==> src/rtl/operand_issue.sv <==
// Register file and single-issue operand sequencer feeding the execute units.
// Optional retire counter is enabled by defining ISSUE_RETIRE_CNT_EN.
module operand_issue #(
  parameter int unsigned DATA_W     = 4,
  parameter int unsigned NREGS      = 4,
  parameter int unsigned ADDR_W     = 2,
  parameter int unsigned WB_TIMEOUT = 15
) (
  input  logic              clk,
  input  logic              rst_n,
  input  logic              instr_valid,
  output logic              instr_ready,
  input  logic [2:0]        instr_op,
  input  logic [ADDR_W-1:0] instr_rd,
  input  logic [ADDR_W-1:0] instr_rs1,
  input  logic [ADDR_W-1:0] instr_rs2,
  input  logic [DATA_W-1:0] instr_imm,
  output logic [7:0]        op_en,
  output logic [DATA_W-1:0] rd1,
  output logic [DATA_W-1:0] rd2,
  input  logic              wb_valid,
  input  logic [DATA_W-1:0] wb_data,
  output logic              wb_err,
`ifdef ISSUE_RETIRE_CNT_EN
  output logic [7:0]        retire_cnt,
`endif
  output logic              busy
);

  localparam int unsigned EN_W  = 8;
  localparam int unsigned CNT_W = 8;
  localparam logic [2:0]  OP_LOADI = 3'd0;
  localparam logic [2:0]  OP_NOP   = 3'd7;

  typedef enum logic [1:0] {S_IDLE, S_ISSUE, S_WB} state_t;

  state_t              state_q, state_d;
  logic [DATA_W-1:0]   regs_q [NREGS];
  logic [DATA_W-1:0]   regs_d [NREGS];
  logic [ADDR_W-1:0]   rd_q, rd_d;
  logic [DATA_W-1:0]   rd1_q, rd1_d, rd2_q, rd2_d;
  logic [EN_W-1:0]     op_en_q, op_en_d;
  logic [CNT_W-1:0]    cnt_q, cnt_d;
  logic                err_q, err_d;
  logic                ready_q, ready_d;
  logic                busy_q, busy_d;
`ifdef ISSUE_RETIRE_CNT_EN
  logic [7:0]          retire_q, retire_d;
`endif

  // Next-state, register-file writes and registered outputs
  always_comb begin
    state_d = state_q;
    regs_d  = regs_q;
    rd_d    = rd_q;
    rd1_d   = rd1_q;
    rd2_d   = rd2_q;
    op_en_d = '0;
    cnt_d   = cnt_q;
    err_d   = err_q;
`ifdef ISSUE_RETIRE_CNT_EN
    retire_d = retire_q;
`endif
    case (state_q)
      S_IDLE: begin
        if (instr_valid && ready_q) begin
          if (instr_op == OP_LOADI) begin
            regs_d[instr_rd] = instr_imm;
`ifdef ISSUE_RETIRE_CNT_EN
            retire_d = retire_q + 8'(1);
`endif
          end else if (instr_op != OP_NOP) begin
            state_d = S_ISSUE;
            rd_d    = instr_rd;
            rd1_d   = regs_q[instr_rs1];
            rd2_d   = regs_q[instr_rs2];
            op_en_d = EN_W'(1) << instr_op;
          end
        end
      end
      S_ISSUE: begin
        state_d = S_WB;
        cnt_d   = '0;
      end
      S_WB: begin
        if (wb_valid) begin
          regs_d[rd_q] = wb_data;
          state_d      = S_IDLE;
`ifdef ISSUE_RETIRE_CNT_EN
          retire_d = retire_q + 8'(1);
`endif
        end else if (cnt_q == CNT_W'(WB_TIMEOUT - 1)) begin
          // Execute unit never answered: abandon without writing
          err_d   = 1'b1;
          state_d = S_IDLE;
        end else begin
          cnt_d = cnt_q + CNT_W'(1);
        end
      end
      default: state_d = S_IDLE;
    endcase
    ready_d = (state_d == S_IDLE);
    busy_d  = (state_d != S_IDLE);
  end

  always_ff @(posedge clk or negedge rst_n) begin
    if (!rst_n) begin
      state_q <= S_IDLE;
      for (int i = 0; i < NREGS; i++) regs_q[i] <= '0;
      rd_q    <= '0;
      rd1_q   <= '0;
      rd2_q   <= '0;
      op_en_q <= '0;
      cnt_q   <= '0;
      err_q   <= 1'b0;
      ready_q <= 1'b0;
      busy_q  <= 1'b0;
`ifdef ISSUE_RETIRE_CNT_EN
      retire_q <= '0;
`endif
    end else begin
      state_q <= state_d;
      regs_q  <= regs_d;
      rd_q    <= rd_d;
      rd1_q   <= rd1_d;
      rd2_q   <= rd2_d;
      op_en_q <= op_en_d;
      cnt_q   <= cnt_d;
      err_q   <= err_d;
      ready_q <= ready_d;
      busy_q  <= busy_d;
`ifdef ISSUE_RETIRE_CNT_EN
      retire_q <= retire_d;
`endif
    end
  end

  assign instr_ready = ready_q;
  assign op_en       = op_en_q;
  assign rd1         = rd1_q;
  assign rd2         = rd2_q;
  assign wb_err      = err_q;
  assign busy        = busy_q;
`ifdef ISSUE_RETIRE_CNT_EN
  assign retire_cnt  = retire_q;
`endif

endmodule
==> config.mk <==
export PLATFORM = ihp-sg13g2
export DESIGN_NAME = operand_issue
export DESIGN_NICKNAME = d
export VERILOG_FILES = /design/src/rtl/operand_issue.sv
export SDC_FILE = /design/constraint.sdc
export NUM_CORES = 1
export LEC_CHECK = 0
export ABC_CLOCK_PERIOD_IN_PS = 1100
export BUFFER_PORTS_ARGS = -buffer_cell sg13g2_buf_2
export CORE_MARGIN = 18
export CORE_UTILIZATION = 40
export DETAILED_ROUTE_END_ITERATION = 10
export PLACE_DENSITY_LB_ADDON = 0.05
export SLEW_MARGIN = 15
export SYNTH_ARGS = -nofsm -noshare
export SYNTH_HDL_FRONTEND = slang
export SYNTH_SLANG_ARGS = --single-unit
export TNS_END_PERCENT = 10
==> constraint.sdc <==
create_clock -name clk -period 1.1 [get_ports clk]
set_input_delay 0.22 -clock clk [delete_from_list [all_inputs] [get_ports clk]]
set_output_delay 0.22 -clock clk [all_outputs]
set_load 0.01 [all_outputs]
==> ihp-sg13g2_excerpts/config.mk <==
# Some lines of ihp-sg13g2/config.mk
# A value set with ?= is a default, which the design's own settings replace.
export DONT_USE_CELLS += \
sg13g2_lgcp_1 \
sg13g2_sighold \
sg13g2_slgcp_1 \
sg13g2_dfrbp_2
export MIN_ROUTING_LAYER    ?= Metal2
export MAX_ROUTING_LAYER    ?= Metal5
==> ihp-sg13g2_excerpts/tech.lef <==
# Some lines of ihp-sg13g2/lef/sg13g2_tech.lef
LAYER Metal2
  TYPE ROUTING ;
  DIRECTION VERTICAL ;
  PITCH 0.48 ;
  WIDTH 0.20 ;
END Metal2
LAYER Metal3
  TYPE ROUTING ;
  DIRECTION HORIZONTAL ;
  PITCH 0.42 ;
  WIDTH 0.20 ;
END Metal3
LAYER Metal4
  TYPE ROUTING ;
  DIRECTION VERTICAL ;
  PITCH 0.48 ;
  WIDTH 0.20 ;
END Metal4
LAYER Metal5
  TYPE ROUTING ;
  DIRECTION HORIZONTAL ;
  PITCH 0.42 ;
  WIDTH 0.20 ;
END Metal5
# Some lines of ihp-sg13g2/lef/sg13g2_stdcell.lef
SITE CoreSite
  CLASS CORE ;
  SIZE 0.48 BY 3.78 ;
END CoreSite
==> ihp-sg13g2_excerpts/setRC.tcl <==
# Some lines of ihp-sg13g2/setRC.tcl
# kohm/um and pF/um, for estimates until the routed wires are extracted.
set_layer_rc -layer Metal2 -resistance 2.53519E-03 -capacitance 1.69121E-04
set_layer_rc -layer Metal3 -resistance 1.54329E-03 -capacitance 1.82832E-04
set_layer_rc -layer Metal4 -resistance 6.31424E-04 -capacitance 1.66454E-04
set_layer_rc -layer Metal5 -resistance 6.84051E-04 -capacitance 8.57431E-05
set_wire_rc -signal -resistance 2.07259E-03 -capacitance 1.73072E-04
set_wire_rc -clock -resistance 2.48603E-03 -capacitance 1.44812E-04
==> ihp-sg13g2_excerpts/cells.lib <==
/* Excerpt of the cell library that the flow read, with its values unchanged. It holds, for a
   selection of cell families, the type with the most instances after synthesis (run 1). Some cells
   of the worst setup path after layout (run 1) are included. Delay tables are given for some arcs
   of that path, cut to the rows and columns near its slews and loads. Of an arc's conditions, only
   those that set its delay on the path are kept. Further tables are examples, with their first few
   index points only. Everything else is left out. */
/* ihp-sg13g2/lib/sg13g2_stdcell_typ_1p20V_25C.lib */
library (sg13g2_stdcell_typ_1p20V_25C) {
  delay_model : table_lookup;
  capacitive_load_unit (1,pf);
  leakage_power_unit : "1pW";
  time_unit : "1ns";
  voltage_unit : "1V";
  input_threshold_pct_fall : 50;
  input_threshold_pct_rise : 50;
  nom_temperature : 25;
  nom_voltage : 1.2;
  output_threshold_pct_fall : 50;
  output_threshold_pct_rise : 50;
  slew_lower_threshold_pct_fall : 20;
  slew_lower_threshold_pct_rise : 20;
  slew_upper_threshold_pct_fall : 80;
  slew_upper_threshold_pct_rise : 80;
  operating_conditions (sg13g2_stdcell_typ_1p20V_25C) {
    process : 1;
    temperature : 25;
    voltage : 1.2;
  }
  lu_table_template (TIMING_DELAY_7x7ds1) {
    variable_1 : input_net_transition;
    variable_2 : total_output_net_capacitance;
  }
  power_lut_template (passive_POWER_7x1ds1) {
    variable_1 : input_transition_time;
  }
  cell (sg13g2_a21o_1) {
    area : 12.7008;
    pin (X) {
      direction : "output";
      function : "((A1*A2)+B1)";
      max_capacitance : 0.3;
      timing () {
        related_pin : "A2";
        timing_sense : positive_unate;
        timing_type : combinational;
        when : "!B1";
        cell_rise (TIMING_DELAY_7x7ds1) {
          index_1 ("0.0186, 0.0966");
          index_2 ("0.001, 0.0234, 0.039");
          values ( \
            "0.0846909, 0.155278, 0.199183", \
            "0.117911, 0.188922, 0.232824" \
          );
        }
      }
    }
    pin (A1) {
      direction : "input";
      capacitance : 0.00271758;
    }
    pin (A2) {
      direction : "input";
      capacitance : 0.00280734;
    }
    pin (B1) {
      direction : "input";
      capacitance : 0.00263163;
    }
  }
  cell (sg13g2_buf_8) {
    area : 23.5872;
    pin (X) {
      direction : "output";
      function : "A";
      max_capacitance : 2.4;
      timing () {
        related_pin : "A";
        timing_sense : positive_unate;
        timing_type : combinational;
        cell_fall (TIMING_DELAY_7x7ds1) {
          index_1 ("0.0186, 0.0966, 0.174");
          index_2 ("0.001, 0.1872");
          values ( \
            "0.0630408, 0.128584", \
            "0.100198, 0.166951", \
            "0.124937, 0.193854" \
          );
        }
      }
    }
    pin (A) {
      direction : "input";
      capacitance : 0.00856578;
    }
  }
  cell (sg13g2_dfrbpq_1) {
    area : 48.9888;
    cell_leakage_power : 510.516;
    pin (Q) {
      direction : "output";
      function : "IQ";
      max_capacitance : 0.3;
      timing () {
        related_pin : "CLK";
        timing_sense : non_unate;
        timing_type : rising_edge;
        cell_fall (TIMING_DELAY_7x7ds1) {
          index_1 ("0.0186, 0.0966");
          index_2 ("0.001, 0.0234");
          values ( \
            "0.154285, 0.209118", \
            "0.191894, 0.246853" \
          );
        }
      }
    }
    pin (CLK) {
      direction : "input";
      capacitance : 0.00276968;
      internal_power () {
        rise_power (passive_POWER_7x1ds1) {
          index_1 ("0.0186, 0.0966, 0.174");
          values ( \
            "0.0110468, 0.0106605, 0.0106869" \
          );
        }
      }
    }
    pin (D) {
      direction : "input";
      capacitance : 0.00141962;
    }
    pin (RESET_B) {
      direction : "input";
      capacitance : 0.00508666;
    }
    ff (IQ,IQN) {
      clear : "RESET_B'";
      clocked_on : "CLK";
      next_state : "D";
    }
  }
  cell (sg13g2_mux2_1) {
    area : 18.144;
    cell_leakage_power : 246.339;
    pin (X) {
      direction : "output";
      function : "(!S*A0)+(S*A1)";
      max_capacitance : 0.3;
      timing () {
        related_pin : "S";
        timing_sense : negative_unate;
        timing_type : combinational;
        when : "(A0 * !A1)";
        cell_rise (TIMING_DELAY_7x7ds1) {
          index_1 ("0.0186, 0.0966");
          index_2 ("0.001, 0.0234");
          values ( \
            "0.115562, 0.184804", \
            "0.148863, 0.218209" \
          );
        }
        cell_fall (TIMING_DELAY_7x7ds1) {
          index_1 ("0.0966, 0.174");
          index_2 ("0.001, 0.0234, 0.039");
          values ( \
            "0.171992, 0.237997, 0.274246", \
            "0.193266, 0.259153, 0.295551" \
          );
        }
      }
    }
    pin (A0) {
      direction : "input";
      capacitance : 0.00278055;
    }
    pin (A1) {
      direction : "input";
      capacitance : 0.00288461;
    }
    pin (S) {
      direction : "input";
      capacitance : 0.00505031;
    }
  }
  cell (sg13g2_nand2b_2) {
    area : 14.5152;
    pin (Y) {
      direction : "output";
      function : "!(!A_N*B)";
      max_capacitance : 0.6;
      timing () {
        related_pin : "A_N";
        timing_sense : positive_unate;
        timing_type : combinational;
        cell_fall (TIMING_DELAY_7x7ds1) {
          index_1 ("0.0186, 0.0966");
          index_2 ("0.001, 0.0468");
          values ( \
            "0.0842136, 0.188233", \
            "0.122387, 0.226631" \
          );
        }
      }
    }
    pin (A_N) {
      direction : "input";
      capacitance : 0.00219968;
    }
    pin (B) {
      direction : "input";
      capacitance : 0.00561566;
    }
  }
  cell (sg13g2_nand3_1) {
    area : 9.072;
    cell_leakage_power : 87.1848;
    pin (Y) {
      direction : "output";
      function : "!(A*B*C)";
      max_capacitance : 0.3;
    }
    pin (A) {
      direction : "input";
      capacitance : 0.00287977;
    }
    pin (B) {
      direction : "input";
      capacitance : 0.00300949;
    }
    pin (C) {
      direction : "input";
      capacitance : 0.00297917;
    }
  }
}
# == The excerpt's cells in the synthesized netlist (run 1) ==
# synth_cell_usage
cell,n,area_um2
dfrbpq_1,45,2204.5
mux2_1,30,544.3
nand3_1,21,190.5
a21o_1,3,38.1
other types (26),114,1348.1
all cells,213,4325.5

# == Cell delays on the worst setup path of the routed design (run 1) ==
# With extracted wires. A load is pins plus wire; the timer also models wire resistance, so a delay can differ from the table's value at that load.
# layout_path_start
path_type,reg-to-reg
launch_clk_at_ns,0.2331
# layout_path_arcs
cell,pins,edges,input_wire_delay_ns,input_transition_ns,fanout,load_cap_pF,arc_delay_ns,out_arrival_ns
dfrbpq_1,CLK to Q,rise to fall,0.0000,0.0471,4,0.0177,0.2089,0.4420
nand2b_2,A_N to Y,fall to fall,0.0001,0.0622,3,0.0192,0.1467,0.5888
buf_8,A to X,fall to fall,0.0003,0.0725,7,0.0360,0.1010,0.6902
mux2_1,S to X,fall to rise,0.0004,0.0297,1,0.0043,0.1306,0.8212
a21o_1,A2 to X,rise to rise,0.0000,0.0380,4,0.0286,0.1779,0.9991
mux2_1,S to X,rise to fall,0.0005,0.1245,1,0.0022,0.1831,1.1826
# layout_capture
arrival_ns,1.1827
t_required_ns,1.2172
path_slack_ns,0.0345

==> impl_metrics.py, run 1 <==
metrics = {
    "sta": {
        "hold_viol": 0,
        "min_period_over_period_pct": 96.9,
        "period_needed_ns": 1.07,
        "slew_viol_final": 0,
        "rsz0062_at_grt": "yes",
        "drv_fanout": 0,
        "fin_skew_ns": 0.00776,
        "max_freq_mhz": 939,
        "fin_ws_ns": 0.0345,
        "setup-violations-final": 0,
        "maxSlewHeadroom_pct": 91.0,
        "worst_pin_slew_ns": 0.226,
    },
    "clock_tree": {
        "clk_pin_slew_worst_paths_ns": 0.05,
        "clock_path_buffers": 2,
        "clock_latency_ns": 0.23,
        "cts_sinks": 45,
        "cts_htree_levels": 3,
        "tritoncts": "built",
        "numCtsBuffers": 9,
        "cts-root-buf": "buf_4",
        "cts-hold-fix-buffers": 0,
    },
    "logic_synthesis": {
        "postSynthAreaPerCell_um2": 20.3,
        "yosys_warnings": 1,
        "yosysTopAreaCell": "dfrbpq_1",
        "yosys_most_used_dff": "dfrbpq_1",
        "synth.area.top_cells": "dfrbpq_1 51%, mux2_1 13%, mux4_1 7.0%, nand3_1 4.4%, o21ai_1 4.0%",
        "syn_inst": 213,
        "synth_cell_types": 30,
        "synth_top_area_share_pct": 51.0,
        "ys_ff_latch": 45,
        "synth_area_mm2": 0.00433,
        "yosysMostFrequentCell": "dfrbpq_1",
        "yosysSeqAreaShare_pct": 51.0,
        "yosys-top-cells-count": "45 x dfrbpq_1, 30 x mux2_1, 21 x nand3_1",
    },
    "detailed_routing": {
        "drt-total-wl_mm": 7.54,
        "metal4_length_um": 115,
        "vias": 1765,
        "drc": 0,
        "wl_metal2_mm": 3.68,
        "via_per_inst": 6.19,
        "drt_iter0_markers": 118,
        "wl_metal3_mm": 3.74,
        "postRouteAntennaNets": 0,
        "wire_per_inst_um": 26.4,
        "dr.pass1.iters": 4,
    },
    "placement": {
        "place_area_mm2": 0.00485,
        "hpwl_mm": 6.14,
        "io_buffers": 37,
        "gp_congestion": 0.485,
        "pre_cts_slack_ns": -0.0988,
    },
    "worst_hold_path": {
        "hp-class": "input port to flip-flop",
        "holdPathStages": 2,
    },
    "critical_path": {
        "rr_worst_depth": 5,
        "worstSetupEndpointType": "flip-flop",
        "criticalPathCategory": "flip-flop to flip-flop",
        "path_max_fanout": 7,
        "worstPathArrival_ns": 1.18,
        "cp-start-kind": "flip-flop",
        "critPathRequiredTime_ns": 1.22,
    },
    "floorplan": {
        "num_rows": 27,
        "coreArea_mm2": 0.0106,
        "tap_cells": 0,
        "die_y_um": 140,
        "ios": 40,
        "start_util_pct": 40.9,
        "die_w_um": 140,
        "dieArea_mm2": 0.0196,
    },
    "power_and_ir_drop": {
        "finalPower_mw": 4.91,
        "peakVddDrop_mv": 10.7,
        "cellLeakagePower_nw": 369,
        "powerDensity_mw_per_mm2": 978,
    },
    "final_layout": {
        "ff_latch_area_mm2": 0.00221,
        "syn_to_final_growth_pct": 16.1,
        "drive_gt1_share_pct": 23.2,
        "nNetsFinal": 305,
        "finalInstanceArea_mm2": 0.00502,
        "nFillCells": 642,
        "diodes": 0,
        "multi_input_area_mm2": 0.00196,
    },
    "outcome": {
        "status": "finished, final reports clean",
    },
    "global_route": {
        "antenna_found_initial": 0,
        "grt_use_total_pct": 5.49,
        "grt_max_degree": 9,
        "grt.overflow.total": 0,
        "grt_pass1_wl_mm": 11.7,
        "grt_pass1_vias": 1870,
    },
    "job": {
        "maxCapViolations": 0,
    },
}
final cells by class:
cell class | instances | share of cell area, %
tie | 2 | 0.289
inverter | 10 | 1.08
sequential | 45 | 43.9
clock buffer | 9 | 2.60
timing repair buffer | 68 | 12.8
multi-input combinational | 148 | 39.0
clock inverter | 3 | 0.325
state kept, by name, summed over array words and instances, names as in the netlist:
register and cells:
state_q 2, busy 1, rd_q 2, rd2 4, wb_err 1, op_en 6, cnt_q 8, regs_q 16
rd1 4, instr_ready 1
kinds of logic (layout without fill, tap and decap cells):
family | count (synthesis) | after routing | share of synthesized area [%]
AO/OA/AOI/OAI | 27 | 27 | 6.17
XOR/XNOR | 3 | 3 | 1.01
buffers and inverters | 19 | 90 | 3.86
flip-flops | 45 | 45 | 51.0
multiplexers | 40 | 40 | 20.6
other | 1 | 2 | 0.168
AND/OR/NAND/NOR | 78 | 78 | 17.3
layer usage:
metal	global-route usage, %	part of all wire [%]
Metal2	12.7	49
Metal3	9.59	50
Metal4	0	1.5
Metal5	0	0
timing repair:
item                                    CTS  global route
gates resized for setup                   0             5
endpoints found under the setup margin    0            19
setup buffers                             0             1
critical path, stage by stage (launching register included):
cell      delay, ns
dfrbpq_1       0.21
nand2b_2       0.15
buf_8          0.10
mux2_1         0.13
a21o_1         0.18
mux2_1         0.18
cells in the final DEF, fill, tap and decap left out, drive strengths merged:
cell,n
a21o,3
a21oi,5
and2,4
and3,5
and4,3
buf,77
dfrbpq,45
inv,13
mux2,32
mux4,8
nand2,8
nand2b,5
nand3,21
nand4,4
nor2,9
nor2b,6
nor3,7
nor4,2
o21ai,19
or3,2
or4,2
tielo,2
xnor2,3
worst paths after layout:
kind	end	slack [ns]	from
worst min register to register	wb_err	0.29	wb_err
worst max register to register	regs_q[8]	0.03	state_q[0]
worst min-delay path	rd_q[1]	0.20	instr_rd[1]
min in group asynchronous	rd_q[1]	0.25	rst_n
max in group asynchronous	op_en[1]	0.55	rst_n
worst max-delay path	regs_q[8]	0.03	state_q[0]
per-stage QoR:
step	hold WS, ns	util, %	cells	setup TNS, ns
2_1_floorplan	0.278	-	214	0
3_3_place_gp	0.275	45.9	272	-0.866
3_5_place_dp	0.284	45.9	272	-1.47
4_1_cts	0.198	47.2	284	0
5_1_grt	0.188	47.5	285	-0.00366
6_report	0.204	47.5	285	0
report_power, final:
part	total, mW	switching, mW	internal (mW)
sequential	2.97	0.191	2.78
clock	0.671	0.362	0.309
combinational	1.27	0.546	0.723
Power figures use the tool's default switching activity.
==> run 2: changes to the inputs <==
GPL_ROUTABILITY_DRIVEN = 1   (was not set)
PLACE_DENSITY_LB_ADDON = not set   (was 0.05)
SETUP_SLACK_MARGIN = 0.4   (was not set)
==> run 2 against run 1 <==
Compared with the run above:
- final cell count rose by 4.9%
- highest routed layer unchanged
- sequential share of layout area fell by 2.4 points
- cell area rose by 6.4%
- flip-flop and latch count did not move
- non-clock buffer count rose by 10
- critical endpoint unchanged
==> impl_metrics.py, run 2 (same netlist as run 1, synthesis figures left out) <==
metrics = {
    "placement": {
        "io_buffers": 37,
        "gp_congestion": 0.463,
        "post-place-cells": 273,
        "pre_cts_slack_ns": -0.0182,
        "hpwl_mm": 5.89,
        "place_area_mm2": 0.00487,
    },
    "final_layout": {
        "largest_reg_flops": 16,
        "diodes": 0,
        "syn_to_final_growth_pct": 23.5,
        "mostFrequentLayoutCells": "38 x dfrbpq_1, 38 x buf_2, 30 x mux2_1, 30 x buf_1, 21 x nand3_1",
        "finalInstanceArea_mm2": 0.00534,
        "nFillCells": 600,
        "top_register": "regs_q",
        "fin_cells": 299,
        "nNetsFinal": 315,
        "drive_gt1_share_pct": 29.4,
        "final_util_pct": 50.5,
    },
    "sta": {
        "period_needed_ns": 1.08,
        "min_period_over_period_pct": 98.2,
        "drv_fanout": 0,
        "fin_ws_ns": 0.0200,
        "hold_viol": 0,
        "max_freq_mhz": 926,
        "rsz0062_at_grt": "yes",
        "slew_viol_final": 0,
        "setup-violations-final": 0,
        "worst_pin_slew_ns": 0.208,
        "fin_setup_tns_ns": 0,
        "hold_ws_ns": 0.204,
        "maxSlewHeadroom_pct": 91.7,
        "fin_skew_ns": 0.00753,
    },
    "global_route": {
        "grt_max_degree": 9,
        "grt.overflow.total": 0,
        "grt_use_total_pct": 5.65,
        "antenna_found_initial": 0,
        "grt_pass1_vias": 1927,
        "grt_pass1_wl_mm": 12.2,
    },
    "critical_path": {
        "worstSetupEndpointType": "flip-flop",
        "critPathLaunch": "state_q[1]",
        "critPathTopFamily": "simple AND/OR/NAND/NOR gates",
        "crit_slowest_cell": "dfrbpq_2",
        "path_cells": "buf_8, nor2b_2, buf_1, and3_1, a21o_2, mux2_1",
        "r2r-start": "state_q[1]",
        "critPathMaxStageDelay_ns": 0.22,
        "worst-path-buf-inv": 2,
        "path_max_fanout": 7,
        "rr_worst_depth": 6,
        "critPathRequiredTime_ns": 1.21,
        "cp-start-kind": "flip-flop",
        "cp_num_cells": 6,
        "criticalPathCategory": "flip-flop to flip-flop",
        "worstPathArrival_ns": 1.19,
    },
    "clock_tree": {
        "cts_sinks": 45,
        "clock_latency_ns": 0.23,
        "cts_htree_levels": 3,
        "clock_path_buffers": 2,
        "numCtsBuffers": 9,
        "tritoncts": "built",
        "cts-root-buf": "buf_4",
        "clk_pin_slew_worst_paths_ns": 0.05,
    },
    "detailed_routing": {
        "drc": 0,
        "drt_iter0_markers": 156,
        "drt-total-wl_mm": 7.80,
        "dr.pass1.iters": 4,
        "postRouteAntennaNets": 0,
        "wire_per_inst_um": 26.1,
        "vias": 1833,
        "via_per_inst": 6.13,
    },
    "floorplan": {
        "ios": 40,
        "tap_cells": 0,
        "die_w_um": 140,
        "die_y_um": 140,
        "start_util_pct": 40.9,
        "dieArea_mm2": 0.0196,
        "coreArea_mm2": 0.0106,
        "num_rows": 27,
    },
    "worst_hold_path": {
        "holdPathStages": 3,
        "min_from": "instr_valid",
        "hp-class": "input port to flip-flop",
    },
    "power_and_ir_drop": {
        "powerDensity_mw_per_mm2": 988,
        "cellLeakagePower_nw": 361,
        "peakVddDrop_mv": 7.81,
        "finalPower_mw": 5.28,
    },
    "outcome": {
        "status": "finished, final reports clean",
    },
    "job": {
        "maxCapViolations": 0,
    },
}
==> run 2: changes by cell type in the layout (fill, tap and decap cells not counted), sizes merged <==
cell and change:
buf +14
==> run 2: cell type report <==
class	instances	area (µm²)	area share, %
Sequential cell	45	2220	41.5
Multi-Input combinational cell	148	2010	37.7
Timing Repair Buffer	78	864	16.2
Clock buffer	13	160	2.99
Inverter	10	59.9	1.12
Clock inverter	3	16.3	0.306
Tie cell	2	14.5	0.272
==> run 2: path summary, 6_finish.rpt <==
check | to | slack (ns)
worst min register to register | wb_err | 0.31
min in group asynchronous | rd1[1] | 0.24
worst min-delay path | op_en[6] | 0.20
max in group asynchronous | busy | 0.56
worst max-delay path | regs_q[8] | 0.02
worst max register to register | regs_q[8] | 0.02
==> run 2: worst reg2reg max path, stage delays in order, from the launching register on <==
cell and delay (ns):
dfrbpq_2 0.22, buf_8 0.08, nor2b_2 0.16, buf_1 0.10, and3_1 0.12, a21o_2 0.12
mux2_1 0.17
==> run 2: per-layer routing <==
metal / part of all wire (%) / GRT usage (%) / wire length, µm
Metal5: 0 / 0 / 0
Metal4: 1.7 / 0 / 131
Metal3: 44 / 8.59 / 3440
Metal2: 54 / 14.8 / 4230
==> run 2: timing repair <==
item                                    in CTS  in global routing
setup buffers                                8                  2
pin swaps                                    6                 14
hold endpoints to repair                     0                  0
gates resized for setup                     12                 22
hold buffers                                 0                  0
endpoints found under the setup margin      62                 62
==> run 2: power breakdown <==
part	internal, mW	total [mW]	switching, mW
sequential	2.79	3.00	0.205
clock	0.350	0.722	0.372
combinational	0.923	1.56	0.635
==> run 3: changes to the inputs <==
HOLD_SLACK_MARGIN = 0.05   (was not set)
PLACE_DENSITY_LB_ADDON = 0.3   (was not set)
==> run 3 against run 2 <==
Compared with the run above:
- flip-flop and latch count stayed put
- core utilization is 1.4 points lower
- final cell count is 0.33% higher
- critical path depth stayed put
- hold slack worse by 0.013 ns
- largest cell class unchanged
- global-route usage is 0.24 points lower
- wire length is 2.5% lower
- maximum frequency is 4.7% higher
- sequential share of layout area is 0.97 points higher
- combinational power is 8% lower
- critical endpoint is now regs_q[7]
- largest power group unchanged
- sequential power hardly changed
==> impl_metrics.py, run 3 (same netlist as run 1, synthesis figures left out) <==
metrics = {
    "outcome": {
        "status": "finished, final reports clean",
    },
    "placement": {
        "io_buffers": 37,
        "gp_congestion": 0.481,
        "hpwl_mm": 6.02,
        "post-place-cells": 272,
        "pre_cts_slack_ns": -0.0302,
    },
    "detailed_routing": {
        "postRouteAntennaNets": 0,
        "vias": 1776,
        "metal4_length_um": 92,
        "drt-total-wl_mm": 7.61,
        "wl_metal2_mm": 4.30,
        "wl_metal3_mm": 3.22,
        "dr.pass1.iters": 4,
        "wire_per_inst_um": 25.4,
        "via_per_inst": 5.92,
        "drt_iter0_markers": 105,
        "drc": 0,
    },
    "power_and_ir_drop": {
        "switchingPower_mw": 1.14,
        "p_int_mw": 3.97,
        "powerDensity_mw_per_mm2": 982,
        "seqPwrFrac_pct": 58.4,
        "cellLeakagePower_nw": 365,
        "swShare_pct": 22.2,
        "peakVddDrop_mv": 7.32,
        "clkPwrFrac_pct": 13.7,
        "power_frac_comb_pct": 27.9,
    },
    "floorplan": {
        "dieArea_mm2": 0.0196,
        "start_util_pct": 40.9,
        "num_rows": 27,
        "coreArea_mm2": 0.0106,
        "die_w_um": 140,
        "tap_cells": 0,
        "ios": 40,
        "die_y_um": 140,
    },
    "final_layout": {
        "final_common_cell": "buf_2",
        "diodes": 0,
        "fin_cells": 300,
        "syn_to_final_growth_pct": 20.2,
        "largest_reg_flops": 16,
        "nNetsFinal": 316,
        "drive_gt1_share_pct": 25.7,
        "mostFrequentLayoutCells": "45 x buf_2, 43 x dfrbpq_1, 30 x mux2_1, 30 x buf_1, 21 x nand3_1",
        "top_register": "regs_q",
    },
    "clock_tree": {
        "cts-root-buf": "buf_4",
        "clock_latency_ns": 0.23,
        "cts_sinks": 45,
        "clk_pin_slew_worst_paths_ns": 0.05,
        "clock_path_buffers": 2,
        "tritoncts": "built",
        "cts_htree_levels": 3,
        "numCtsBuffers": 9,
    },
    "critical_path": {
        "critPathLaunch": "state_q[0]",
        "path_max_fanout": 4,
        "worstSetupEndpointType": "flip-flop",
        "worstPathArrival_ns": 1.14,
        "r2r-start": "state_q[0]",
        "criticalPathCategory": "flip-flop to flip-flop",
        "cp-start-kind": "flip-flop",
        "critPathRequiredTime_ns": 1.21,
    },
    "worst_hold_path": {
        "hp-class": "input port to asynchronous set/reset pin",
    },
    "sta": {
        "max_freq_mhz": 969,
        "hold_viol": 0,
        "fin_skew_ns": 0.00622,
        "setup-violations-final": 0,
        "drv_fanout": 0,
        "rsz0062_at_grt": "yes",
        "min_period_over_period_pct": 93.8,
        "fin_ws_ns": 0.0685,
        "slew_viol_final": 0,
        "hold_ws_ns": 0.191,
        "period_needed_ns": 1.03,
        "fin_setup_tns_ns": 0,
        "worst_pin_slew_ns": 0.273,
        "maxSlewHeadroom_pct": 89.1,
    },
    "global_route": {
        "grt.overflow.total": 0,
        "grt_pass1_wl_mm": 11.7,
        "grt_use_total_pct": 5.41,
        "grt_max_degree": 9,
        "grt_pass1_vias": 1862,
        "antenna_found_initial": 0,
    },
    "job": {
        "maxCapViolations": 0,
    },
}
[run 3: metal layers]
| layer | share of wire [%] | GRT usage (%) |
|---|---|---|
| Metal4 | 1.2 | 0 |
| Metal3 | 42 | 8.13 |
| Metal5 | 0 | 0 |
| Metal2 | 57 | 14.3 |
[run 3: repair_timing]
action                                  CTS  global route
hold buffers                              0             0
endpoints found under the setup margin   62            62
setup buffers                             9             3
gates cloned                              0             0
pin swaps                                 5             6
gates resized for setup                   7            12
[run 3: cell type report]
type | instances | area, µm²
clock buffer | 13 | 160
timing repair buffer | 79 | 777
tie | 2 | 14.5
clock inverter | 3 | 16.3
fill | 610 | 5380
multi-input combinational | 148 | 1970
inverter | 10 | 54.4
sequential | 45 | 2210
[run 3: critical path: stages, from the launching register on]
cell      delay, ns
dfrbpq_2       0.20
buf_2          0.08
nor2_2         0.07
and4_2         0.21
buf_8          0.09
a21oi_2        0.11
mux2_1         0.16
[run 3: worst paths after layout]
check	end	slack, ns	cells after the start
max in group asynchronous	state_q[1]	0.56	3
setup reg to reg	regs_q[7]	0.07	6
hold reg to reg	wb_err	0.29	1
min in group clk	op_en[5]	0.20	3
hold / removal	rd1[0]	0.19	1
setup / recovery	regs_q[7]	0.07	6
[run 3: metrics by stage]
step                      total power [mW]  cell area [µm²]  utilization (%)
final                                 5.10             5200             49.1
after global routing                  5.35             5200             49.1
after CTS                             5.03             5100             48.2
after detailed placement              4.23             4840             45.7
after global placement                4.20             4840             45.7
after floorplan                       3.84             4340                -
[run 3: power by group through the flow]
stage                     combinational (mW)  clock [mW]  sequential [mW]
final                                   1.43       0.700             2.98
after global routing                    1.55       0.786             3.02
after CTS                               1.32       0.729             2.98
after detailed placement                1.21           0             3.02
after global placement                  1.20           0             3.00
after floorplan                        0.849           0             2.99
